`src/rtl/mvau_defn.sv`:
```
// Shared MVAU definitions: default layer geometry, derived weight-memory
// constants and the weight streamer's FSM state and tile tag types.
package mvau_defn;

    localparam int unsigned MATRIX_W  = 8;
    localparam int unsigned MATRIX_H  = 4;
    localparam int unsigned SIMD_DEF  = 2;
    localparam int unsigned PE_DEF    = 2;
    localparam int unsigned TW_DEF    = 4;
    localparam int unsigned REP_W_DEF = 16;

    function automatic int unsigned clog2_min1(input int unsigned n);
        return (n > 1) ? $clog2(n) : 1;
    endfunction

    localparam int unsigned SF         = MATRIX_W / SIMD_DEF;
    localparam int unsigned NF         = MATRIX_H / PE_DEF;
    localparam int unsigned SF_T       = clog2_min1(SF);
    localparam int unsigned NF_T       = clog2_min1(NF);
    localparam int unsigned WMEM_DEPTH = SF * NF;

    typedef enum logic [1:0] {
        IDLE,
        RUN,
        DRAIN
    } wstrm_state_e;

    // Per-tile markers that travel through the skid buffer with the weights.
    typedef struct packed {
        logic sf_last;
        logic nf_last;
        logic fin;
    } tile_tag_t;

endpackage

```
`src/rtl/mvau_wgt_streamer_if.sv`:
```
// Weight tile stream towards the MVAU in_wgt port (ready/valid).
interface mvau_wgt_streamer_if #(
    parameter int unsigned SIMD = 2,
    parameter int unsigned PE   = 2,
    parameter int unsigned TW   = 4
);
    logic                 out_v;
    logic                 out_rdy;
    logic [0:SIMD*TW-1]   out_wgt [0:PE-1];
    logic                 out_sf_last;
    logic                 out_nf_last;

    modport master (output out_v, output out_wgt, output out_sf_last,
                    output out_nf_last, input out_rdy);
    modport slave  (input out_v, input out_wgt, input out_sf_last,
                    input out_nf_last, output out_rdy);
endinterface

```
`src/rtl/mvau_wgt_mem.sv`:
```
// One PE weight bank: simple dual-port RAM, synchronous write and read.
module mvau_wgt_mem #(
    parameter int unsigned DEPTH = 8,
    parameter int unsigned WIDTH = 8,
    parameter int unsigned AW    = 3
) (
    input  logic             clk,
    input  logic             rst_n,
    input  logic             wen_i,
    input  logic [AW-1:0]    waddr_i,
    input  logic [WIDTH-1:0] wdata_i,
    input  logic             ren_i,
    input  logic [AW-1:0]    raddr_i,
    output logic [WIDTH-1:0] rdata_o
);
    logic [WIDTH-1:0] mem_q [DEPTH];

    always_ff @(posedge clk) begin
        if (wen_i) mem_q[waddr_i] <= wdata_i;
    end

    // Read register doubles as the main output slot, so it clears on reset.
    always_ff @(posedge clk or negedge rst_n) begin
        if (!rst_n)     rdata_o <= '0;
        else if (ren_i) rdata_o <= mem_q[raddr_i];
    end
endmodule

```
`src/rtl/mvau_wgt_streamer.sv`:
```
// Replays the per-PE weight banks as a tile stream (sf, then nf, then rep)
// behind a 2-entry skid buffer with ready/valid flow control.
module mvau_wgt_streamer
    import mvau_defn::*;
#(
    parameter int unsigned MatrixW = MATRIX_W,
    parameter int unsigned MatrixH = MATRIX_H,
    parameter int unsigned SIMD    = SIMD_DEF,
    parameter int unsigned PE      = PE_DEF,
    parameter int unsigned TW      = TW_DEF,
    parameter int unsigned REP_W   = REP_W_DEF
) (
    input  logic                                             clk,
    input  logic                                             rst_n,
    input  logic                                             wmem_wen,
    input  logic [clog2_min1(PE)-1:0]                        wmem_pe,
    input  logic [clog2_min1((MatrixW/SIMD)*(MatrixH/PE))-1:0] wmem_addr,
    input  logic [SIMD*TW-1:0]                               wmem_din,
    input  logic                                             start,
    input  logic [REP_W-1:0]                                 num_reps,
    mvau_wgt_streamer_if.master                              strm,
    output logic                                             busy,
    output logic                                             done
);
    localparam int unsigned SF_N  = MatrixW / SIMD;
    localparam int unsigned NF_N  = MatrixH / PE;
    localparam int unsigned DEPTH = SF_N * NF_N;
    localparam int unsigned AW    = clog2_min1(DEPTH);
    localparam int unsigned SFW   = clog2_min1(SF_N);
    localparam int unsigned NFW   = clog2_min1(NF_N);
    localparam int unsigned PEW   = clog2_min1(PE);
    localparam int unsigned WW    = SIMD * TW;

    wstrm_state_e         state_q;
    logic [SFW-1:0]       sf_q;
    logic [NFW-1:0]       nf_q;
    logic [REP_W-1:0]     rep_q, reps_q;
    logic                 busy_q, done_q;

    logic [PE-1:0][WW-1:0] rdata_w;
    logic [PE-1:0][WW-1:0] s_wgt_q, s_wgt_d;
    logic                  m_v_q, m_v_d, s_v_q, s_v_d;
    tile_tag_t             m_tag_q, m_tag_d, s_tag_q, s_tag_d, rd_tag, out_tag;

    logic                  out_v_w, pop, pop_m, m_keep, rd_en;
    logic                  sf_wrap, nf_wrap, rep_last;
    logic [1:0]            occ;
    logic [AW-1:0]         rd_addr;

    assign sf_wrap  = (sf_q == SFW'(SF_N - 1));
    assign nf_wrap  = (nf_q == NFW'(NF_N - 1));
    assign rep_last = (rep_q == reps_q - REP_W'(1));
    assign rd_addr  = AW'(nf_q) * AW'(SF_N) + AW'(sf_q);

    always_comb begin
        rd_tag         = '0;
        rd_tag.sf_last = sf_wrap;
        rd_tag.nf_last = sf_wrap && nf_wrap;
        rd_tag.fin     = sf_wrap && nf_wrap && rep_last;
    end

    // Data returns the next cycle straight into the read register, so the only
    // credit question is whether a slot is free after this cycle's pop.
    assign out_v_w = s_v_q || m_v_q;
    assign pop     = out_v_w && strm.out_rdy;
    assign occ     = {1'b0, s_v_q} + {1'b0, m_v_q};
    assign rd_en   = (state_q == RUN) && ((occ != 2'd2) || pop);

    for (genvar p = 0; p < PE; p++) begin : g_bank
        mvau_wgt_mem #(.DEPTH(DEPTH), .WIDTH(WW), .AW(AW)) u_mem (
            .clk     (clk),
            .rst_n   (rst_n),
            .wen_i   (wmem_wen && (state_q == IDLE) && (wmem_pe == PEW'(p))),
            .waddr_i (wmem_addr),
            .wdata_i (wmem_din),
            .ren_i   (rd_en),
            .raddr_i (rd_addr),
            .rdata_o (rdata_w[p])
        );
    end

    always_ff @(posedge clk or negedge rst_n) begin
        if (!rst_n) begin
            state_q <= IDLE;
            sf_q    <= '0;
            nf_q    <= '0;
            rep_q   <= '0;
            reps_q  <= '0;
            busy_q  <= 1'b0;
            done_q  <= 1'b0;
        end else begin
            done_q <= 1'b0;
            unique case (state_q)
                IDLE: begin
                    if (start) begin
                        if (num_reps != '0) begin
                            state_q <= RUN;
                            busy_q  <= 1'b1;
                            sf_q    <= '0;
                            nf_q    <= '0;
                            rep_q   <= '0;
                            reps_q  <= num_reps;
                        end else begin
                            done_q <= 1'b1;
                        end
                    end
                end
                RUN: begin
                    if (rd_en) begin
                        if (sf_wrap) begin
                            sf_q <= '0;
                            if (nf_wrap) begin
                                nf_q  <= '0;
                                rep_q <= rep_q + 1'b1;
                            end else begin
                                nf_q <= nf_q + 1'b1;
                            end
                        end else begin
                            sf_q <= sf_q + 1'b1;
                        end
                        if (rd_tag.fin) state_q <= DRAIN;
                    end
                end
                default: ;
            endcase
            if ((state_q != IDLE) && pop && out_tag.fin) begin
                state_q <= IDLE;
                busy_q  <= 1'b0;
                done_q  <= 1'b1;
            end
        end
    end

    // Skid slot holds the older tile; a new read evicts an unsent main tile into it.
    always_comb begin
        pop_m   = pop && !s_v_q;
        m_keep  = m_v_q && !pop_m;
        s_v_d   = s_v_q && !(pop && s_v_q);
        s_wgt_d = s_wgt_q;
        s_tag_d = s_tag_q;
        m_v_d   = m_keep;
        m_tag_d = m_tag_q;
        if (rd_en) begin
            m_v_d   = 1'b1;
            m_tag_d = rd_tag;
            if (m_keep) begin
                s_v_d   = 1'b1;
                s_wgt_d = rdata_w;
                s_tag_d = m_tag_q;
            end
        end
    end

    always_ff @(posedge clk or negedge rst_n) begin
        if (!rst_n) begin
            m_v_q   <= 1'b0;
            s_v_q   <= 1'b0;
            m_tag_q <= '0;
            s_tag_q <= '0;
        end else begin
            m_v_q   <= m_v_d;
            s_v_q   <= s_v_d;
            m_tag_q <= m_tag_d;
            s_tag_q <= s_tag_d;
        end
    end

    always_ff @(posedge clk) begin
        s_wgt_q <= s_wgt_d;
    end

    always_comb begin
        out_tag          = s_v_q ? s_tag_q : m_tag_q;
        strm.out_v       = out_v_w;
        strm.out_sf_last = out_v_w && out_tag.sf_last;
        strm.out_nf_last = out_v_w && out_tag.nf_last;
        for (int p = 0; p < PE; p++) begin
            strm.out_wgt[p] = s_v_q ? s_wgt_q[p] : rdata_w[p];
        end
    end

    assign busy = busy_q;
    assign done = done_q;
endmodule

```
`src/flat_wrapper.sv`:
```
// flat-port wrapper written by rule: the top's interface ports become plain ports
module mvau_wgt_streamer_flat import mvau_defn::*;
#(
    parameter int unsigned MatrixW = MATRIX_W,
    parameter int unsigned MatrixH = MATRIX_H,
    parameter int unsigned SIMD    = SIMD_DEF,
    parameter int unsigned PE      = PE_DEF,
    parameter int unsigned TW      = TW_DEF,
    parameter int unsigned REP_W   = REP_W_DEF
)
  (clk, rst_n, wmem_wen, wmem_pe, wmem_addr, wmem_din, start, num_reps, busy, done, strm_out_v, strm_out_wgt, strm_out_sf_last, strm_out_nf_last, strm_out_rdy);
  mvau_wgt_streamer_if #(.SIMD(SIMD), .PE(PE), .TW(TW)) strm_i ();
  input  logic clk;
  input  logic rst_n;
  input  logic wmem_wen;
  input  logic [clog2_min1(PE)-1:0] wmem_pe;
  input  logic [clog2_min1((MatrixW/SIMD)*(MatrixH/PE))-1:0] wmem_addr;
  input  logic [SIMD*TW-1:0] wmem_din;
  input  logic start;
  input  logic [REP_W-1:0] num_reps;
  output logic busy;
  output logic done;
  output wire logic [$bits(strm_i.out_v)-1:0] strm_out_v;
  output wire logic [$bits(strm_i.out_wgt)-1:0] strm_out_wgt;
  output wire logic [$bits(strm_i.out_sf_last)-1:0] strm_out_sf_last;
  output wire logic [$bits(strm_i.out_nf_last)-1:0] strm_out_nf_last;
  input wire logic [$bits(strm_i.out_rdy)-1:0] strm_out_rdy;
  assign strm_out_v = strm_i.out_v;
  assign strm_out_wgt = {>>{strm_i.out_wgt}};
  assign strm_out_sf_last = strm_i.out_sf_last;
  assign strm_out_nf_last = strm_i.out_nf_last;
  assign strm_i.out_rdy = strm_out_rdy;
  mvau_wgt_streamer #(.MatrixW(MatrixW), .MatrixH(MatrixH), .SIMD(SIMD), .PE(PE), .TW(TW), .REP_W(REP_W)) u_core (.clk(clk), .rst_n(rst_n), .wmem_wen(wmem_wen), .wmem_pe(wmem_pe), .wmem_addr(wmem_addr), .wmem_din(wmem_din), .start(start), .num_reps(num_reps), .strm(strm_i), .busy(busy), .done(done));
endmodule
```
`config.mk`:
```
export PLATFORM = asap7
export DESIGN_NAME = mvau_wgt_streamer_flat
export DESIGN_NICKNAME = d
export VERILOG_FILES = /design/src/rtl/mvau_defn.sv /design/src/rtl/mvau_wgt_streamer_if.sv /design/src/rtl/mvau_wgt_mem.sv /design/src/rtl/mvau_wgt_streamer.sv /design/src/flat_wrapper.sv
export SDC_FILE = /design/constraint.sdc
export NUM_CORES = 1
export LEC_CHECK = 0
export BUFFER_PORTS_ARGS = -buffer_cell BUFx2_ASAP7_75t_R
export CAP_MARGIN = 10
export CORE_ASPECT_RATIO = 2
export CORE_MARGIN = 2
export CORE_UTILIZATION = 65
export CORNER = BC
export DETAILED_ROUTE_END_ITERATION = 16
export PLACE_DENSITY = 0.93
export SLEW_MARGIN = 25
export SYNTH_ARGS = -nofsm -noshare
export SYNTH_HDL_FRONTEND = slang
export SYNTH_SLANG_ARGS = --single-unit
```
`constraint.sdc`:
```
# times in ps, capacitances in fF
create_clock -name clk -period 360 [get_ports clk]
set_input_delay 36 -clock clk [delete_from_list [all_inputs] [get_ports clk]]
set_output_delay 36 -clock clk [all_outputs]
set_load 2 [all_outputs]
```
==> results of run 1 <==
==> what timing repair did <==
item,CTS,global route
hold endpoints to repair,36,28
gates resized for setup,0,0
hold buffers,37,6
endpoints found under the setup margin,0,0
==> through the flow <==
step | utilization [%] | cell area [sq um] | setup WS, ps | instances | hold WS [ps]
3_5_place_dp | 68.92 | 153.6 | 83.39 | 1325 | 40.38
5_1_grt | 72.80 | 162.3 | 64.75 | 1407 | 0.6767
4_1_cts | 72.37 | 161.3 | 77.58 | 1399 | 0.3409
3_3_place_gp | 68.92 | 153.6 | 87.75 | 1325 | 38.99
2_1_floorplan | - | 150.5 | 106.7 | 1191 | 19.10
6_report | 72.80 | 162.3 | 70.96 | 1407 | 3.852
==> flip-flops by register name, summed over array words and instances, names as in the netlist <==
name and cells:
u_core.sf_q 2, u_core.g_bank.u_mem.rdata_o 16, u_core.nf_q 1, u_core.s_wgt_q 16, u_core.s_tag_q 3, u_core.rep_q 16
u_core.g_bank.u_mem.mem_q 128, u_core.m_v_q 1, u_core.state_q 2, u_core.reps_q 16, u_core.done 1, u_core.m_tag_q 3
u_core.s_v_q 1, u_core.busy 1
==> synth_stat cells <==
cell,number
AND4x1,9
NAND2x1,163
DFFHQNx1,144
AND2x4,1
DFFASRHQNx1,63
AOI21x1,9
NOR3x1,4
OA211x2,67
AND5x1,5
AO21x1,126
XNOR2x2,14
OR3x1,50
NAND3x1,1
AND2x2,18
AOI221x1,1
AO32x1,1
AND3x1,40
INVx1,106
NOR2x1,82
OA21x2,103
AOI211x1,1
BUFx2,81
TIEHIx1,1
OAI21x1,8
XOR2x2,14
OR5x1,2
OR4x1,8
OAI22x1,1
OR2x2,6
==> worst min path at each step <==
stage               cells after the start  slack [ps]                            endpoint
finish                                  2           4  u_core.g_bank[1].u_mem.mem_q[1][6]
global route                            4         0.7                    u_core.reps_q[0]
CTS                                     2         0.3  u_core.g_bank[1].u_mem.mem_q[2][5]
detailed placement                      1          40                         u_core.busy
global placement                        1          39                   u_core.s_tag_q[0]
floorplan                               0          19                         u_core.busy
==> routing by layer <==
layer | vias up | global-route usage (%) | routed length, um
M5 | 0 | 1.933 | 63
M1 | 3904 | - | -
M4 | 52 | 1.815 | 282
M7 | - | 0 | 0
M3 | 634 | 21.34 | 1628
M6 | 0 | 0 | 0
M2 | 5483 | 18.73 | 933
==> cell families after synthesis <==
group / after synthesis / share of synthesized area [%]
XOR/XNOR: 28 / 3.038
AND/OR/NAND/NOR: 389 / 23.61
AO/OA/AOI/OAI: 317 / 21.63
other: 1 / 0.02959
flip-flops: 207 / 44.56
buffers and inverters: 187 / 7.131
==> worst max-delay path, stage by stage (launching register included) <==
cell         delay (ps)
DFFASRHQNx1          60
INVx1                10
BUFx3                29
NAND2x1              25
OA21x2               18
BUFx2                15
==> power breakdown <==
part	internal, mW	switching [mW]
combinational	1.18	0.962
clock	0.325	0.298
sequential	1.55	0.329
==> layout make-up <==
cell class	count	area (sq um)	share of cell area, %
timing repair buffer	104	8.106	4.996
tie	63	2.756	1.698
multi-input combinational	734	71.37	43.98
clock inverter	4	0.2479	0.1527
clock buffer	33	4.739	2.920
sequential	207	65.87	40.59
inverter	106	4.636	2.857
tap	156	4.549	2.803
==> metrics, run 1 <==
outcome finished clean; Die Y-Extent 25.33 um; Setup CP Type reg -> out; fin crit share 80.29%; Synth top area share 28.41%; CP arrival 253 ps; Worst Skew 4.790 ps; Final setup viols 0; largest net degree at the start of global routing 133; Reg2Reg Depth 6; # DRC 0; Top Ports 54; placer congestion estimate 0.5586; CTS Root Cell BUFx4; relative slew slack 32.71%; drt pass-1 iters 4; DRT iter0 DRCs 205; number of diodes 0; hpwl dp 1973 um; start of the worst register-to-register path u_core.sf_q[1]; CTS tree built; wire per inst 2.068 um; Crit Path Max Fanout 36; Peak VDD IR 15,040 uV; Mapped Area 147.8 sq um; antenna-violating nets left 0; Congestion Overflow GR 0; sequential cell area fraction in the yosys report 44.56%; power per standard cell area 28,610 nW/um^2; R2R setup slack 72 ps; clock sinks 207; GRT Overall Usage 9.143%; min-delay src wmem_din[6]; Critical Path End Type output pin; P_leak 91.12 nW; row count 78; first-pass GRT wire length 4583 um; most frequent cells in the layout NAND2x1, DFFHQNx1, AO21x1; vias in the first global route 9,279; Slew Limit Fails 0; crit path time final 289.0 ps; Mean Syn Cell Area 0.1309 sq um; CTS buffer count 21; max cap viols 0; Worst-Skew Late Latency 70 ps; Post-CTS Setup Bufs 0; Post-Syn Instances 1,129; commonest non-fill, non-tap cell in the layout NAND2x1; full die area 371.4 sq um; Max Clk Rate 3460 MHz; top cells by area, synth DFFHQNx1, DFFASRHQNx1, NAND2x1, AO21x1, OA21x2; fraction of layout cells with a size suffix above 1 29.02%; Core Area 222.9 sq um; beginning of the critical path u_core.s_v_q; Final Hold Vio Count 0; fillcell total 1,070; cell taking the most area after synthesis DFFHQNx1; Routed WL 2909 um; DR vias/cell 7.159; Layout area overhead 9.774%; die span in x 14.66 um; Setup crit end strm_out_wgt[9]; Req. time, crit path 324 ps; Worst Hold Class in -> reg; final setup TNS 0 ps; Ys Warns 1; Tot Pwr 4.643 mW; CTS H-Tree Depth 1; I/O Buffers 53; clock slew at reported path FFs 13 ps; Worst Setup Start Kind register; RSZ-0062 raised after global routing no; number of vias after detailed routing 10,070; flops & latches, synth 207; Final #Nets 1,270; worst slew pin tran 215.3 ps; Cell variety after synth 29; RR Endpoint u_core.g_bank[1].u_mem.rdata_o[5]; CTS max path bufs 3; Starting Density 66.32%
Power figures use the tool's default switching activity.
==> inputs of run 2 (changes only) <==
Settings changed: CORE_UTILIZATION 65 to 56, PLACE_DENSITY 0.93 to 0.86.
Clock period 360 ps to 260 ps, I/O delays scaled along.
==> run 2 against run 1 <==
Net effect: sequential share of layout area fell by 0.32 points; hold slack got worse by 3.1 ps; die area rose by 13%; utilization shrank 9.5 points; clock skew rose by 0.30 ps; non-clock buffer count up 24; power grew 37%; global-route usage shrank 1.5 points; flip-flop and latch count did not move; register-to-register slack lost 69 ps.
==> metrics, run 2 (same netlist as run 1, synthesis figures left out) <==
Layout area overhead 10.64%; drt pass-1 iters 4 (unchanged); antenna-violating nets left 0 (unchanged); number of vias after detailed routing 9,856 (-2.2%); power per standard cell area 38,880 nW/um^2 (+36%); most frequent cells in the layout NAND2x1, DFFHQNx1, AO21x1; Worst Hold Class in -> reg; full die area 417.8 sq um (+13%); P_sw 2.168 mW (+36%); max cap viols 0 (unchanged); Max Clk Rate 3879 MHz; RSZ-0062 raised after global routing no; CTS max path bufs 3 (unchanged); hpwl dp 1912 um (-3.1%); Worst-Skew Late Latency 60 ps (-10 ps); Sw Share 34.10% (-0.13 points); commonest non-fill, non-tap cell in the layout NAND2x1; DRT M2 WL 937 um (+0.43%); max reg flops 128 (unchanged); Peak VDD IR 13,960 uV (-7.2%); CTS H-Tree Depth 1 (unchanged); Seq pwr share 40.3% (-0.2 points); Starting Density 57.21% (-9.1 points); DR vias/cell 6.926 (-3.3%); GRT Overall Usage 7.661% (-1.5 points); placer congestion estimate 0.5356 (-4.1%); fin crit share 99.16%; Critical Path End Type register; clock network power share 12.2% (-1.2 points); Setup CP Type reg -> reg; Routed WL 2722 um (-6.4%); wire per inst 1.913 um (-7.5%); Post-CTS Setup Bufs 0 (unchanged); Worst Setup Start Kind register; clock sinks 207 (unchanged); # DRC 0 (unchanged); P_leak 93.61 nW (+2.7%); Reg2Reg Depth 5 (-1); largest net degree at the start of global routing 133 (unchanged); Req. time, crit path 314 ps (-10 ps); I/O Buffers 53 (unchanged); CTS Root Cell BUFx8; Crit Path Max Fanout 132 (+270%); M3 WL 1531 um (-6.0%); Slew Limit Fails 0 (unchanged); beginning of the critical path u_core.sf_q[0]; Core Area 258.4 sq um (+16%); worst slew pin tran 192.9 ps (-22.46 ps); CTS tree built; start of the worst register-to-register path u_core.sf_q[0]; Die Y-Extent 26.98 um (+6.5%); clock slew at reported path FFs 15 ps (+2 ps); M4 Wirelength 202 um (-28%); Final Hold Vio Count 0 (unchanged); Comb power frac 47.5% (+1.4 points); number of diodes 0 (unchanged); Biggest register u_core.g_bank.u_mem.mem_q; first-pass GRT wire length 4338 um (-5.3%); Min Hold Slack 0.7784 ps (-3.074 ps); fraction of layout cells with a size suffix above 1 29.24% (+0.23 points); Final #Nets 1,284 (+1.1%); DRT iter0 DRCs 239 (+17%); Pint 4.190 mW (+37%); Final setup viols 0 (unchanged); R2R setup slack 2 ps (-69 ps); final core occ 63.29% (-9.5 points); relative slew slack 39.73% (+7.0 points); row count 84 (+7.7%); final setup TNS 0 ps (unchanged); Worst Skew 5.092 ps (+0.3018 ps); outcome finished clean; CTS buffer count 11 (-48%); Tot Pwr 6.359 mW (+37%); vias in the first global route 8,914 (-3.9%); CP arrival 312 ps (+59 ps); die span in x 15.49 um (+5.6%); crit path time final 257.8 ps; RR Endpoint u_core.g_bank[0].u_mem.rdata_o[3]; Congestion Overflow GR 0 (unchanged); Top Ports 54 (unchanged); Setup crit end u_core.g_bank[0].u_mem.rdata_o[3]
==> run 2: cell count changes in the layout (fill, tap and decap cells not counted), moves of 2 or more <==
cell	before	now
BUFx2	101	94
INVx5	0	2
BUFx3	5	30
BUFx4	4	0
BUFx8	18	3
BUFx12f	2	0
BUFx16f	0	8
BUFx4f	5	0
==> run 2: final cells by class <==
cell class | count | area, sq um
fillers | 1273 | 94.86
multi-input cells | 734 | 71.37
flip-flops and latches | 207 | 65.87
repair buffers | 128 | 10.32
well taps | 168 | 4.899
inverters | 106 | 4.636
clock buffers | 12 | 3.324
tie cells | 63 | 2.756
clock inverters | 5 | 0.3791
==> run 2: power groups by stage <==
stage                     Sequential [mW]  Combinational [mW]  Clock [mW]
after floorplan                      2.57                2.65           0
final                                2.56                3.02       0.777
after detailed placement             2.60                2.99           0
after CTS                            2.56                3.02       0.781
after global routing                 2.59                3.15       0.809
after global placement               2.59                2.96           0
==> run 2: worst min-delay path by stage <==
| stage | startpoint | end | slack (ps) | depth (start not counted) |
|---|---|---|---|---|
| finish | wmem_din[6] | u_core.g_bank[1].u_mem.mem_q[3][6] | 0.8 | 2 |
| global route | num_reps[8] | u_core.reps_q[8] | 0.01 | 4 |
| CTS | num_reps[8] | u_core.reps_q[8] | 0.1 | 4 |
| detailed placement | u_core.s_tag_q[0] | u_core.s_tag_q[0] | 39 | 1 |
| global placement | u_core.s_tag_q[0] | u_core.s_tag_q[0] | 39 | 1 |
| floorplan | rst_n | u_core.busy | 9 | 0 |
==> run 2: metrics by stage <==
stage / cell area, sq um / cells / setup slack [ps]
after CTS: 163.5 / 1422 / 0.8482
after global routing: 163.6 / 1423 / 1.904
after global placement: 156.8 / 1365 / 12.13
after detailed placement: 156.8 / 1365 / 9.228
after floorplan: 150.5 / 1191 / 6.701
final: 163.6 / 1423 / 2.173
==> run 2: critical path: stages (launching register included) <==
cell         delay [ps]
DFFASRHQNx1          54
BUFx24               32
OA211x2              55
OR3x1                22
AND3x1               13
AO21x1               16
==> run 2: routing by layer <==
metal  track usage [%]  share of wire, %  vias to the layer above
M1                   -                 -                     3922
M2               15.64                34                     5430
M3               18.29                56                      469
M4               1.229               7.4                       35
M5               1.379               1.8                        0
M6                   0                 0                        0
M7                   0                 0                        -
==> run 2: timing repair <==
action | CTS | global route
resized for setup | 1 | 2
hold endpoints to repair | 119 | 1
endpoints found under the setup margin | 5 | 11
pin swaps | 0 | 0
hold buffers | 40 | 1
